`config.mk`:
```
export PLATFORM = ihp-sg13g2
export DESIGN_NAME = vector_addsub
export DESIGN_NICKNAME = d
export VERILOG_FILES = /design/src/rtl/vector_addsub.sv
export SDC_FILE = /design/constraint.sdc
export NUM_CORES = 1
export LEC_CHECK = 0
export ABC_CLOCK_PERIOD_IN_PS = 3200
export BUFFER_PORTS_ARGS = -buffer_cell sg13g2_buf_4
export CAP_MARGIN = 20
export CORE_ASPECT_RATIO = 1.2
export CORE_MARGIN = 25
export CORE_UTILIZATION = 50
export CTS_CLUSTER_DIAMETER = 40
export CTS_CLUSTER_SIZE = 5
export DETAILED_ROUTE_END_ITERATION = 8
export PLACE_DENSITY = 0.72
export SYNTH_ARGS = -nofsm -noshare
export SYNTH_HDL_FRONTEND = slang
export SYNTH_SLANG_ARGS = --single-unit
```
`constraint.sdc`:
```
create_clock -name clk -period 3.2 [get_ports clk]
set_clock_uncertainty 0.05 [all_clocks]
set_input_delay 0.64 -clock clk [delete_from_list [all_inputs] [get_ports clk]]
set_output_delay 0.64 -clock clk [all_outputs]
set_load 0.02 [all_outputs]
```
`src/rtl/vector_addsub.sv`:
```
// Lane-serial vector add/subtract with wrap or signed-saturate per operation.
// One lane is computed per cycle; outputs are registered and held until the next accepted start.
module vector_addsub #(
    parameter int WIDTH = 8,
    parameter int LANES = 4
) (
    input  logic                   clk,
    input  logic                   rst,
    input  logic                   start,
    input  logic [1:0]             op,
    input  logic [LANES*WIDTH-1:0] a,
    input  logic [LANES*WIDTH-1:0] b,
    output logic [LANES*WIDTH-1:0] result,
    output logic [LANES-1:0]       cout,
    output logic [LANES-1:0]       ovf,
    output logic                   busy,
    output logic                   done
);

    localparam int IDX_W = (LANES > 1) ? $clog2(LANES) : 1;
    localparam logic [IDX_W-1:0] LAST_IDX = IDX_W'(LANES - 1);

    typedef enum logic [1:0] {
        S_IDLE = 2'd0,
        S_BUSY = 2'd1,
        S_DONE = 2'd2
    } state_t;

    state_t r_state;
    state_t w_next;

    logic [LANES*WIDTH-1:0] r_a;
    logic [LANES*WIDTH-1:0] r_b;
    logic [1:0]             r_op;
    logic [IDX_W-1:0]       r_idx;
    logic [LANES*WIDTH-1:0] r_result;
    logic [LANES-1:0]       r_cout;
    logic [LANES-1:0]       r_ovf;

    logic signed [WIDTH-1:0] w_a_lane;
    logic signed [WIDTH-1:0] w_b_lane;
    logic signed [WIDTH-1:0] w_b_eff;
    logic [WIDTH:0]          w_sum;
    logic                    w_lane_ovf;
    logic signed [WIDTH-1:0] w_lane_res;

    // Overflow when both addends share a sign that the sum does not.
    function automatic logic ovf_flag(
        input logic sign_a,
        input logic sign_b,
        input logic sign_s
    );
        return (sign_a == sign_b) && (sign_s != sign_a);
    endfunction

    function automatic logic signed [WIDTH-1:0] sat_lane(
        input logic signed [WIDTH-1:0] a_l,
        input logic [WIDTH-1:0]        sum_l,
        input logic                    ovf_l
    );
        if (!ovf_l)
            return $signed(sum_l);
        else if (a_l[WIDTH-1])
            return {1'b1, {(WIDTH-1){1'b0}}};
        else
            return {1'b0, {(WIDTH-1){1'b1}}};
    endfunction

    always_ff @(posedge clk) begin
        if (rst)
            r_state <= S_IDLE;
        else
            r_state <= w_next;
    end

    always_comb begin
        w_next = r_state;
        case (r_state)
            S_IDLE:  if (start) w_next = S_BUSY;
            S_BUSY:  if (r_idx == LAST_IDX) w_next = S_DONE;
            S_DONE:  w_next = S_IDLE;
            default: w_next = S_IDLE;
        endcase
    end

    always_comb begin
        busy = (r_state != S_IDLE);
        done = (r_state == S_DONE);
    end

    // Subtraction reuses the adder as A + ~B + 1, so cout=1 means no borrow.
    always_comb begin
        w_a_lane   = r_a[r_idx*WIDTH +: WIDTH];
        w_b_lane   = r_b[r_idx*WIDTH +: WIDTH];
        w_b_eff    = r_op[0] ? ~w_b_lane : w_b_lane;
        w_sum      = {1'b0, w_a_lane} + {1'b0, w_b_eff} + {{WIDTH{1'b0}}, r_op[0]};
        w_lane_ovf = ovf_flag(w_a_lane[WIDTH-1], w_b_eff[WIDTH-1], w_sum[WIDTH-1]);
        w_lane_res = r_op[1] ? sat_lane(w_a_lane, w_sum[WIDTH-1:0], w_lane_ovf)
                             : $signed(w_sum[WIDTH-1:0]);
    end

    always_ff @(posedge clk) begin
        if (rst) begin
            r_idx    <= '0;
            r_result <= '0;
            r_cout   <= '0;
            r_ovf    <= '0;
        end else begin
            case (r_state)
                S_IDLE: begin
                    if (start) begin
                        r_a      <= a;
                        r_b      <= b;
                        r_op     <= op;
                        r_idx    <= '0;
                        r_result <= '0;
                        r_cout   <= '0;
                        r_ovf    <= '0;
                    end
                end
                S_BUSY: begin
                    r_result[r_idx*WIDTH +: WIDTH] <= w_lane_res;
                    r_cout[r_idx]                  <= w_sum[WIDTH];
                    r_ovf[r_idx]                   <= w_lane_ovf;
                    if (r_idx != LAST_IDX)
                        r_idx <= r_idx + 1'b1;
                end
                default: ;
            endcase
        end
    end

    assign result = r_result;
    assign cout   = r_cout;
    assign ovf    = r_ovf;

endmodule

```
* Yosys cells after proc, flatten, opt, wreduce, memory -nomap -nowiden
Cells that the tools add are included.
** Storage, ports and cells
- Register bits :: 110
- Output and inout bits :: 42
** Cells by class
- Add/subtract/negate cells :: 4
- $lt $le $gt $ge :: 2
- Equal/unequal tests :: 9
- Shift operators :: 4
- Mux-type cells :: 20
- Bitwise logic cells :: 2
- Reduce and logical (&&, ||, !) cells :: 9
** Operator list (count)
- one-hot mux 32 bit (2 select lines) :: 1
- indexed part select 32 x 6 -> 8 bit :: 2
- negation 5 -> 34 bit :: 1
- variable shift 8 x 34 -> 32 bit, first input constant :: 1
- indexed part select 8 x 34 -> 32 bit :: 1
- bitwise mux 32 bit :: 1
- two-way mux 32 bit :: 1
- two-way mux 8 bit :: 4
- one-hot mux 4 bit (2 select lines) :: 2
- adder 8 x 8 -> 9 bit :: 1
- adder 9 x 1 -> 9 bit :: 1
- bitwise mux 4 bit :: 2
- two-way mux 2 bit :: 4
- != test 2 bit, second input constant :: 4
- inverter 8 bit :: 1
- one-hot mux 2 bit (2 select lines) :: 2
- AND reduction 3 bit :: 2
- equality test 2 bit, second input constant :: 2
- two-way mux 4 bit :: 1
- AND reduction 2 bit :: 2
- nonzero test 2 bit :: 2
- less-than comparator 2 x 3 -> 1 bit, second input constant :: 1
- adder 2 x 1 -> 2 bit, second input constant :: 1
- demux 1 bit (select 2 bit) :: 1
- 8 further kinds :: 9

* Longest topological paths before layout
Gate-level depths: netlist of the first run.
- Word-level depth :: 12
- Depth in mapped cells :: 14
- Mapped depth without buffers :: 11

* Worst setup path after synthesis of the first run
OpenSTA, ideal clock, no wires.
- Path kind :: register -> register
- Start point :: reg r_idx[1]
- End point :: reg r_result[12] (netlist: result[12])
- Setup time :: 133 ps
- Arrival time :: 1974 ps
- Data required time :: 3017 ps
- Slack :: 1044 ps
- Cell stages (with the launch flop) :: 15
- Buffers on the path :: 3
- Clock period less this slack :: 2156 ps
- Cell sequence :: dfrbpq_1 -> buf_16 -> mux4_1 -> buf_8 -> o21ai_1 -> nor2b_1 -> a221oi_1 -> nand3b_1 -> a22oi_1 -> or3_1 -> a21o_1 -> buf_2 -> nor3_1 -> nor4_1 -> o21ai_1
** Between the ends
- Word-level cells in the longest chain between the ends :: 12
- Elaborated cells between the ends (all ways) :: 17
- Classes of those cells :: add/sub: 3; eq/ne: 2; shift: 4; mux: 6; bitwise: 1; reduce/logical: 1
** Ends and longest elaborated chain
- start, declared :: RTL line 35 : logic [IDX_W-1:0] r_idx;
- start signal, assigned :: RTL line 126 : r_idx <= r_idx + 1'b1;
- indexed part select 32 x 6 -> 8 bit :: RTL line 94 : w_b_lane = r_b[r_idx*WIDTH +: WIDTH];
- inverter 8 bit :: RTL line 95 : w_b_eff = r_op[0] ? ~w_b_lane : w_b_lane;
- two-way mux 8 bit :: RTL line 95
- adder 8 x 8 -> 9 bit :: RTL line 96 : w_sum = {1'b0, w_a_lane} + {1'b0, w_b_eff} + {{WIDTH{1'b0}}, r_op[0]};
- adder 9 x 1 -> 9 bit :: RTL line 96
- != test 1 bit :: RTL line 53 : return (sign_a == sign_b) && (sign_s != sign_a);
- logical AND 1 bit :: RTL line 53
- two-way mux 8 bit :: RTL line 61 : if (!ovf_l)
- two-way mux 8 bit :: RTL line 98 : w_lane_res = r_op[1] ? sat_lane(w_a_lane, w_sum[WIDTH-1:0], w_lane_ovf)
- indexed part select 8 x 34 -> 32 bit :: RTL line 122 : r_result[r_idx*WIDTH +: WIDTH] <= w_lane_res;
- bitwise mux 32 bit (*) :: RTL line 122
- one-hot mux 32 bit (2 select lines) (*) :: RTL line 109 : case (r_state)
- end signal, assigned by index :: RTL line 122
- end, declared :: RTL line 36 : logic [LANES*WIDTH-1:0] r_result;
Mark *: on every way between the ends. The rest lies on a longest branch, timed or not.
A chain may end at the register's enable or synchronous reset.

* Final worst setup path of the first run
- Start point :: reg r_idx[1]
- End point :: reg r_result[5] (netlist: result[5])
The elaborated chain is that of the path after synthesis.

==> metrics.cfg, run 1 <==
[critical_path]
crit_chain = buf_1 -> mux4_1 -> xnor2_1 -> a221oi_1 -> nand3b_1 -> a22oi_1 -> or3_1 -> a21oi_2 -> nand3_1 -> a221oi_1 -> a21o_1
worst-setup-path-type = reg2reg
arrival_ns = 2.80
slowest_delay_ns = 0.33
crit_family = compound AO/OA/AOI/OAI gates
critical_path.max_fanout = 8
path_common_cell = a221oi_1
critPathLaunchType = flip-flop
critPathBufInv = 1
crit_slowest_cell = buf_1
crit_required_ns = 3.33
end_kind = flip-flop

[synth]
ys_seq_area_frac = 0.529
synth_area_um2 = 10200
synth-simple-area-share = 0.134
postSynthCellCount = 496
ys_types = 35
synth_xor_area_frac = 0.0214
synth_compound_area_frac = 0.0977
syn_avg_cell_area_um2 = 20.5
synth_comb_area_leader = multiplexers
yosysWarnings = 1
synthMuxAreaShare = 0.177
ys_ff_latch = 110

[power]
total_leakage_power_nw = 495
ir_worst_vdd_uv = 3750
powerDensity_nw_per_um2 = 316

[sta]
worst_pin_slew_ns = 0.427
min_period_ns = 2.67
fin_crit_sh = 0.833
drv_fanout = 1
report.final.setup_viol = 0
fmax_mhz = 375
setup_tns_ns = 0
slew-limit-headroom = 0.830
rsz0062_at_grt = no
drv_slew = 0
hold_viol = 0

[detailed_routing]
viasPerCell = 5.73
drt-pass1-iter-count = 4
routed-via-count = 4209
drtAntennaViolNets = 0
wl_per_cell_um = 27.5
wl_um = 20200
wl_metal4_um = 729
wl_metal3_um = 8660
drt-metal2-wl_um = 10800
drc = 0
drtIter0Drc = 331

[clock_tree]
clock_tree.root_cell = buf_8
cts_htree_levels = 4
postCtsHoldBufs = 0
cts_resized = 0
cts.path.max_buffers = 2
cts-buffers-inserted = 17
cts_tree = done
clkSlewWorstSetupHoldPaths_ns = 0.03
clkLatencyLatePin_ns = 0.30
cts.sink_count = 110
cts_setup_buffers = 0

[finish]
diodes = 0
final_nets = 803
area_delta_synth_final_pct = 30.1
regArea_um2 = 5390
layout_common_cells = 110 x dfrbpq_1, 110 x tiehi, 110 x buf_4, 68 x mux2_1, 42 x o21ai_1
fin_util = 0.676
num-fill-cells = 908
drive_above_1_share = 0.183
multi_input_area_um2 = 4380

[floorplanning]
rows = 40
die_area_um2 = 37200
die_h_um = 206
core_um2 = 19600
n_tap_cell = 0
initial_core_util = 0.520
die-width_um = 180
boundaryPins = 111

[run]
drv_cap = 0

[outcome]
violations = fanout limit
status = finished with violations

[placement]
gp_congestion = 0.547
io_buffers = 110
place_hpwl_um = 16500

[hold_path]
hold_class = reg2reg

[global_route]
antenna_found_initial = 0
grt_max_degree = 17
grt_pass1_vias = 4436
track_usage = 0.0744
overflow = 0
grt_pass1_wl_um = 31000

==> cell type report <==
type,instances,share of cell area
Sequential cell,110,0.407
Multi-Input combinational cell,338,0.331
Timing Repair Buffer,149,0.142
Tie cell,110,0.0602
Clock buffer,17,0.0565
Inverter,8,0.00329
Clock inverter,2,0.000821
==> registers in the layout, indices dropped and copies added, names as in the netlist <==
signal,flops
ovf,4
r_a,32
r_idx,2
r_state,2
result,32
r_b,32
r_op,2
cout,4
==> cell families (layout without fill, tap and decap cells) <==
logic type      count (synthesis)  after routing
xor+xnor                       15             15
mux                            83             83
simple gates                  147            147
compound gates                 93             93
other cells                     1            110
flops                         110            110
buf+inv                        47            176
==> through the flow <==
stage / worst slack, ns / instances / cell area (um2) / hold WS [ns] / total power, W
floorplan: 1.04 / 605 / 11000 / 0.247 / 0.00283
global placement: 0.626 / 715 / 12500 / 0.224 / 0.00303
detailed placement: 0.540 / 715 / 12500 / 0.233 / 0.00306
CTS: 0.526 / 734 / 13300 / 0.242 / 0.00420
global route: 0.300 / 734 / 13300 / 0.259 / 0.00435
finish: 0.534 / 734 / 13300 / 0.237 / 0.00419
==> worst register-to-register path, stage by stage (launching register included) <==
cell and delay, ns:
dfrbpq_1 0.30, buf_1 0.33, mux4_1 0.33, xnor2_1 0.13
a221oi_1 0.18, nand3b_1 0.13, a22oi_1 0.12, or3_1 0.19
a21oi_2 0.14, nand3_1 0.14, a221oi_1 0.33, a21o_1 0.19
==> synth_stat cells <==
cell type	number	share of area
buf_4	1	0.0014
or2_1	5	0.0045
nor2_1	21	0.015
a221oi_1	13	0.019
nor2b_1	7	0.0062
nor4_1	2	0.0021
a22oi_1	7	0.0075
a21o_1	13	0.016
mux2_1	68	0.12
a21o_2	1	0.0014
nand3b_1	5	0.0062
nand2b_1	11	0.0098
dfrbpq_1	110	0.53
and3_1	3	0.0037
and4_1	6	0.0085
nand4_1	18	0.019
o21ai_1	42	0.037
buf_2	3	0.0027
or3_1	3	0.0037
tiehi	1	0.00071
nor3_1	9	0.0080
a21oi_2	3	0.0043
nand2b_2	1	0.0014
buf_1	32	0.023
nand3_1	7	0.0062
inv_1	8	0.0043
buf_16	1	0.0045
mux4_1	15	0.056
a21oi_1	14	0.012
nand2_1	33	0.024
buf_8	2	0.0046
xnor2_1	12	0.017
nor3_2	2	0.0032
xor2_1	3	0.0043
and2_1	14	0.012
==> worst paths after layout <==
check | start | end | slack [ns] | depth (start not counted)
max | r_idx[1] | result[5] | 0.53 | 11
min | result[27] | result[27] | 0.24 | 2
max reg2reg | r_idx[1] | result[5] | 0.53 | 11
min reg2reg | result[27] | result[27] | 0.24 | 2
==> layer usage <==
metal / share of wire / global-route usage / vias to the layer above
Metal1: - / - / 2269
Metal2: 0.54 / 0.197 / 1849
Metal3: 0.43 / 0.111 / 91
Metal4: 0.036 / 0 / 0
Metal5: 0 / 0 / -
==> report_power, final <==
part           switching, W  internal [W]
logic              0.000491      0.000399
registers         0.0000714       0.00209
clock network      0.000385      0.000750
total              0.000947       0.00324
No activity file was read; power rests on OpenSTA's default activity.
==> run 2: changes to the inputs <==
--- a/config.mk
+++ b/config.mk
@@ -5,7 +5,8 @@
 export SDC_FILE = /design/constraint.sdc
 export NUM_CORES = 1
 export LEC_CHECK = 0
-export ABC_CLOCK_PERIOD_IN_PS = 3200
+export ABC_AREA = 1
+export ABC_CLOCK_PERIOD_IN_PS = 2400
 export BUFFER_PORTS_ARGS = -buffer_cell sg13g2_buf_4
 export CAP_MARGIN = 20
 export CORE_ASPECT_RATIO = 1.2
@@ -14,7 +15,7 @@
 export CTS_CLUSTER_DIAMETER = 40
 export CTS_CLUSTER_SIZE = 5
 export DETAILED_ROUTE_END_ITERATION = 8
-export PLACE_DENSITY = 0.72
+export PLACE_DENSITY = 0.76
 export SYNTH_ARGS = -nofsm -noshare
 export SYNTH_HDL_FRONTEND = slang
 export SYNTH_SLANG_ARGS = --single-unit
==> constraint.sdc (replaced) <==
create_clock -name clk -period 2.4 [get_ports clk]
set_clock_uncertainty 0.05 [all_clocks]
set_input_delay 0.48 -clock clk [delete_from_list [all_inputs] [get_ports clk]]
set_output_delay 0.48 -clock clk [all_outputs]
set_load 0.02 [all_outputs]
==> run 2 against run 1 <==
  * The run still ends with fanout limit unresolved
  * Total power increased by 30%
  * Synthesized cell count increased by 6.7%
  * Core utilization increased by 1.6 points
  * Non-clock buffer count increased by 12
  * Sequential share of layout area increased by 1.3 points
  * Combinational power increased by 19%
  * Via count decreased by 0.14%
  * Cell area decreased by 3.1%
  * Synthesized area decreased by 6.1%
  * Critical path type unchanged
  * Highest routed layer unchanged
==> metrics.cfg, run 2 <==
[sta]
worst_pin_slew_ns = 0.332  ; was 0.427 ns
drv_slew = 0  ; unchanged
fin_crit_sh = 0.921  ; was 0.833
drv_fanout = 1  ; unchanged
report.final.setup_viol = 0  ; unchanged
slew-limit-headroom = 0.868  ; was 0.830
hold_viol = 0  ; unchanged
min_period_ns = 2.21  ; was 2.67 ns
fmax_mhz = 452  ; was 375 MHz

[synth]
synth_top_area_cell = dfrbpq_1  ; unchanged
netlist_top_cells_count = 110 x dfrbpq_1, 104 x nand2_1, 53 x mux2_1  ; was 110 x dfrbpq_1, 68 x mux2_1, 42 x o21ai_1
synth.area.top_cells = dfrbpq_1 56%, mux2_1 10%, nand2_1 7.9%, nand3_1 4.6%, a21oi_1 3.5%  ; was dfrbpq_1 53%, mux2_1 12%, mux4_1 5.6%, o21ai_1 3.7%, nand2_1 2.4%
syn_avg_cell_area_um2 = 18.1  ; was 20.5 um2
ys_ff_latch = 110  ; unchanged
yosysWarnings = 1  ; unchanged
postSynthCellCount = 529  ; was 496
yosysTopAreaCellShare = 0.563  ; was 0.529
ys_seq_area_frac = 0.563  ; was 0.529
synth_ff_type = dfrbpq_1  ; unchanged
yosysMostFrequentCell = dfrbpq_1  ; unchanged
ys_types = 26  ; was 35
synth_area_um2 = 9570  ; was 10200 um2

[critical_path]
reg2reg_depth = 24  ; was 11
path_common_cell = nand2_2  ; was a221oi_1
crit_required_ns = 2.51  ; was 3.33 ns
crit_chain = buf_2 -> nor2_2 -> buf_2 -> nand2_1 -> nand2_1 -> o21ai_1 -> nand2_1 -> nand2b_1 -> nand2_2 -> o21ai_1 -> nand2_1 -> nand2_2 -> nand2_2 -> nand2_2 -> nand2_2 -> nand2_2 -> nand2_2 -> nand2_2 -> inv_1 -> nand4_1 -> buf_4 -> buf_4 -> nand3_1 -> o21ai_1  ; was buf_1 -> mux4_1 -> xnor2_1 -> a221oi_1 -> nand3b_1 -> a22oi_1 -> or3_1 -> a21oi_2 -> nand3_1 -> a221oi_1 -> a21o_1
critPathLaunchType = flip-flop  ; unchanged
cp.depth = 24  ; was 11
critPathBufInv = 5  ; was 1
arrival_ns = 2.32  ; was 2.80 ns
crit_slowest_cell = dfrbpq_2  ; was buf_1
worst-setup-path-type = reg2reg  ; unchanged
end_kind = flip-flop  ; unchanged
crit_family = simple AND/OR/NAND/NOR gates  ; was compound AO/OA/AOI/OAI gates
slowest_delay_ns = 0.22  ; was 0.33 ns
critical_path.max_fanout = 8  ; unchanged

[finish]
diodes = 0  ; unchanged
fin_util = 0.693  ; was 0.676
final_common_cell = buf_4
final_nets = 861  ; was 803
area_delta_synth_final_pct = 34.2  ; was 30.1%
multi_input_area_um2 = 3670  ; was 4380 um2
layout_common_cells = 113 x buf_4, 110 x tiehi, 108 x dfrbpq_1, 104 x nand2_1, 53 x mux2_1  ; was 110 x dfrbpq_1, 110 x tiehi, 110 x buf_4, 68 x mux2_1, 42 x o21ai_1
regArea_um2 = 5390  ; about the same
num-fill-cells = 869  ; was 908
fin_cells = 792  ; was 734
drive_above_1_share = 0.215  ; was 0.183

[hold_path]
hold_class = reg2reg  ; unchanged
min_path_cells = 2  ; unchanged

[global_route]
grt_pass1_wl_um = 31000  ; about the same
grt_max_degree = 17  ; unchanged
grt_pass1_vias = 4495  ; was 4436
overflow = 0  ; unchanged
track_usage = 0.0785  ; was 0.0744
antenna_found_initial = 0  ; unchanged

[placement]
gp_congestion = 0.547  ; about the same
io_buffers = 110  ; unchanged
place_inst = 765  ; was 715
place_hpwl_um = 16300  ; was 16500 um

[power]
power_frac_clock = 0.275  ; was 0.271
ir_worst_vdd_uv = 15700  ; was 3750 uV
powerDensity_nw_per_um2 = 425  ; was 316 nW/um2
total_leakage_power_nw = 449  ; was 495 nW
pwr-share-seq = 0.531  ; was 0.516
sw_frac_of_total = 0.221  ; was 0.226
p_int_w = 0.00425  ; was 0.00324 W
pwr-share-comb = 0.194  ; was 0.213
switching_power_w = 0.00120  ; was 0.000947 W

[outcome]
violations = fanout limit  ; unchanged
status = finished with violations  ; unchanged

[detailed_routing]
wl_per_cell_um = 25.1  ; was 27.5 um
drtAntennaViolNets = 0  ; unchanged
routed-via-count = 4203  ; was 4209
viasPerCell = 5.31  ; was 5.73
wl_metal4_um = 672  ; was 729 um
drtIter0Drc = 225  ; was 331
drc = 0  ; unchanged
wl_um = 19800  ; was 20200 um
drt-pass1-iter-count = 4  ; unchanged
wl_metal3_um = 8880  ; was 8660 um
drt-metal2-wl_um = 10300  ; was 10800 um

[clock_tree]
cts_tree = done  ; unchanged
cts_htree_levels = 4  ; unchanged
clock_tree.root_cell = buf_8  ; unchanged
cts.sink_count = 110  ; unchanged
cts.path.max_buffers = 2  ; unchanged
clkLatencyLatePin_ns = 0.30  ; about the same
postCtsHoldBufs = 0  ; unchanged
clkSlewWorstSetupHoldPaths_ns = 0.03  ; about the same
cts-buffers-inserted = 17  ; unchanged

[floorplanning]
die_h_um = 202  ; was 206 um
die-width_um = 176  ; was 180 um
boundaryPins = 111  ; unchanged
core_um2 = 18500  ; was 19600 um2
n_tap_cell = 0  ; unchanged
rows = 39  ; was 40
initial_core_util = 0.516  ; was 0.520
die_area_um2 = 35500  ; was 37200 um2

[run]
drv_cap = 0  ; unchanged

-- run 2: kinds of logic (layout without fill, tap and decap cells) --
group / after synthesis / count (layout) / share of synthesized area
xor gates and xnor gates: 17 / 17 / 0.0258
and+or+nand+nor: 207 / 207 / 0.178
AOI/OAI and AO/OA: 80 / 80 / 0.0796
DFF: 110 / 110 / 0.563
buffers and inverters: 61 / 215 / 0.0525
muxes: 53 / 53 / 0.100
other: 1 / 110 / 0.000758
-- run 2: path summary, 6_finish.rpt --
kind	from	endpoint	slack [ns]
max	r_idx[1]	result[25]	0.19
min	r_b[8]	r_b[8]	0.25
min reg2reg	r_b[8]	r_b[8]	0.25
max reg2reg	r_idx[1]	result[25]	0.19
-- run 2: timing repair --
action / in CTS / in global routing
gates resized for setup: 2 / 8
endpoints found under the setup margin: 6 / 32
cloned: 0 / 0
setup buffers: 0 / 9
pin swaps: 0 / 6
-- run 2: per-stage QoR --
stage	area, um2	power [W]	TNS, ns	hold WS [ns]	setup slack, ns
after global routing	12800	0.00568	-0.0157	0.269	-0.0130
after floorplan	10400	0.00362	0	0.227	0.535
after global placement	12000	0.00391	0	0.243	0.0891
after CTS	12700	0.00546	0	0.253	0.0114
final	12800	0.00545	0	0.252	0.190
after detailed placement	12000	0.00395	-0.0788	0.244	-0.0290
-- run 2: area by class of cell --
cell class | instances | area share
clock inverters | 2 | 0.000848
clock buffers | 17 | 0.0583
inverters | 35 | 0.0158
repair buffers | 161 | 0.157
tie cells | 110 | 0.0622
multi-input cells | 357 | 0.286
flip-flops and latches | 110 | 0.420
-- run 2: power groups by stage --
stage                     Clock [W]  Combinational, W  Sequential (W)
final                       0.00150           0.00106         0.00290
after CTS                   0.00153           0.00103         0.00290
after global routing        0.00160           0.00117         0.00292
after global placement            0          0.000998         0.00291
after detailed placement          0           0.00103         0.00292
after floorplan                   0          0.000726         0.00290
-- run 2: per-layer routing --
metal | global-route usage | vias to the layer above | part of all wire
Metal3 | 0.122 | 79 | 0.45
Metal2 | 0.199 | 1851 | 0.52
Metal4 | 0.00282 | 0 | 0.034
Metal5 | 0 | - | 0
Metal1 | - | 2273 | -
-- run 2: worst min-delay path, stage by stage (launching register included) --
cell      delay (ns)
dfrbpq_1        0.18
inv_1           0.04
o21ai_1         0.05
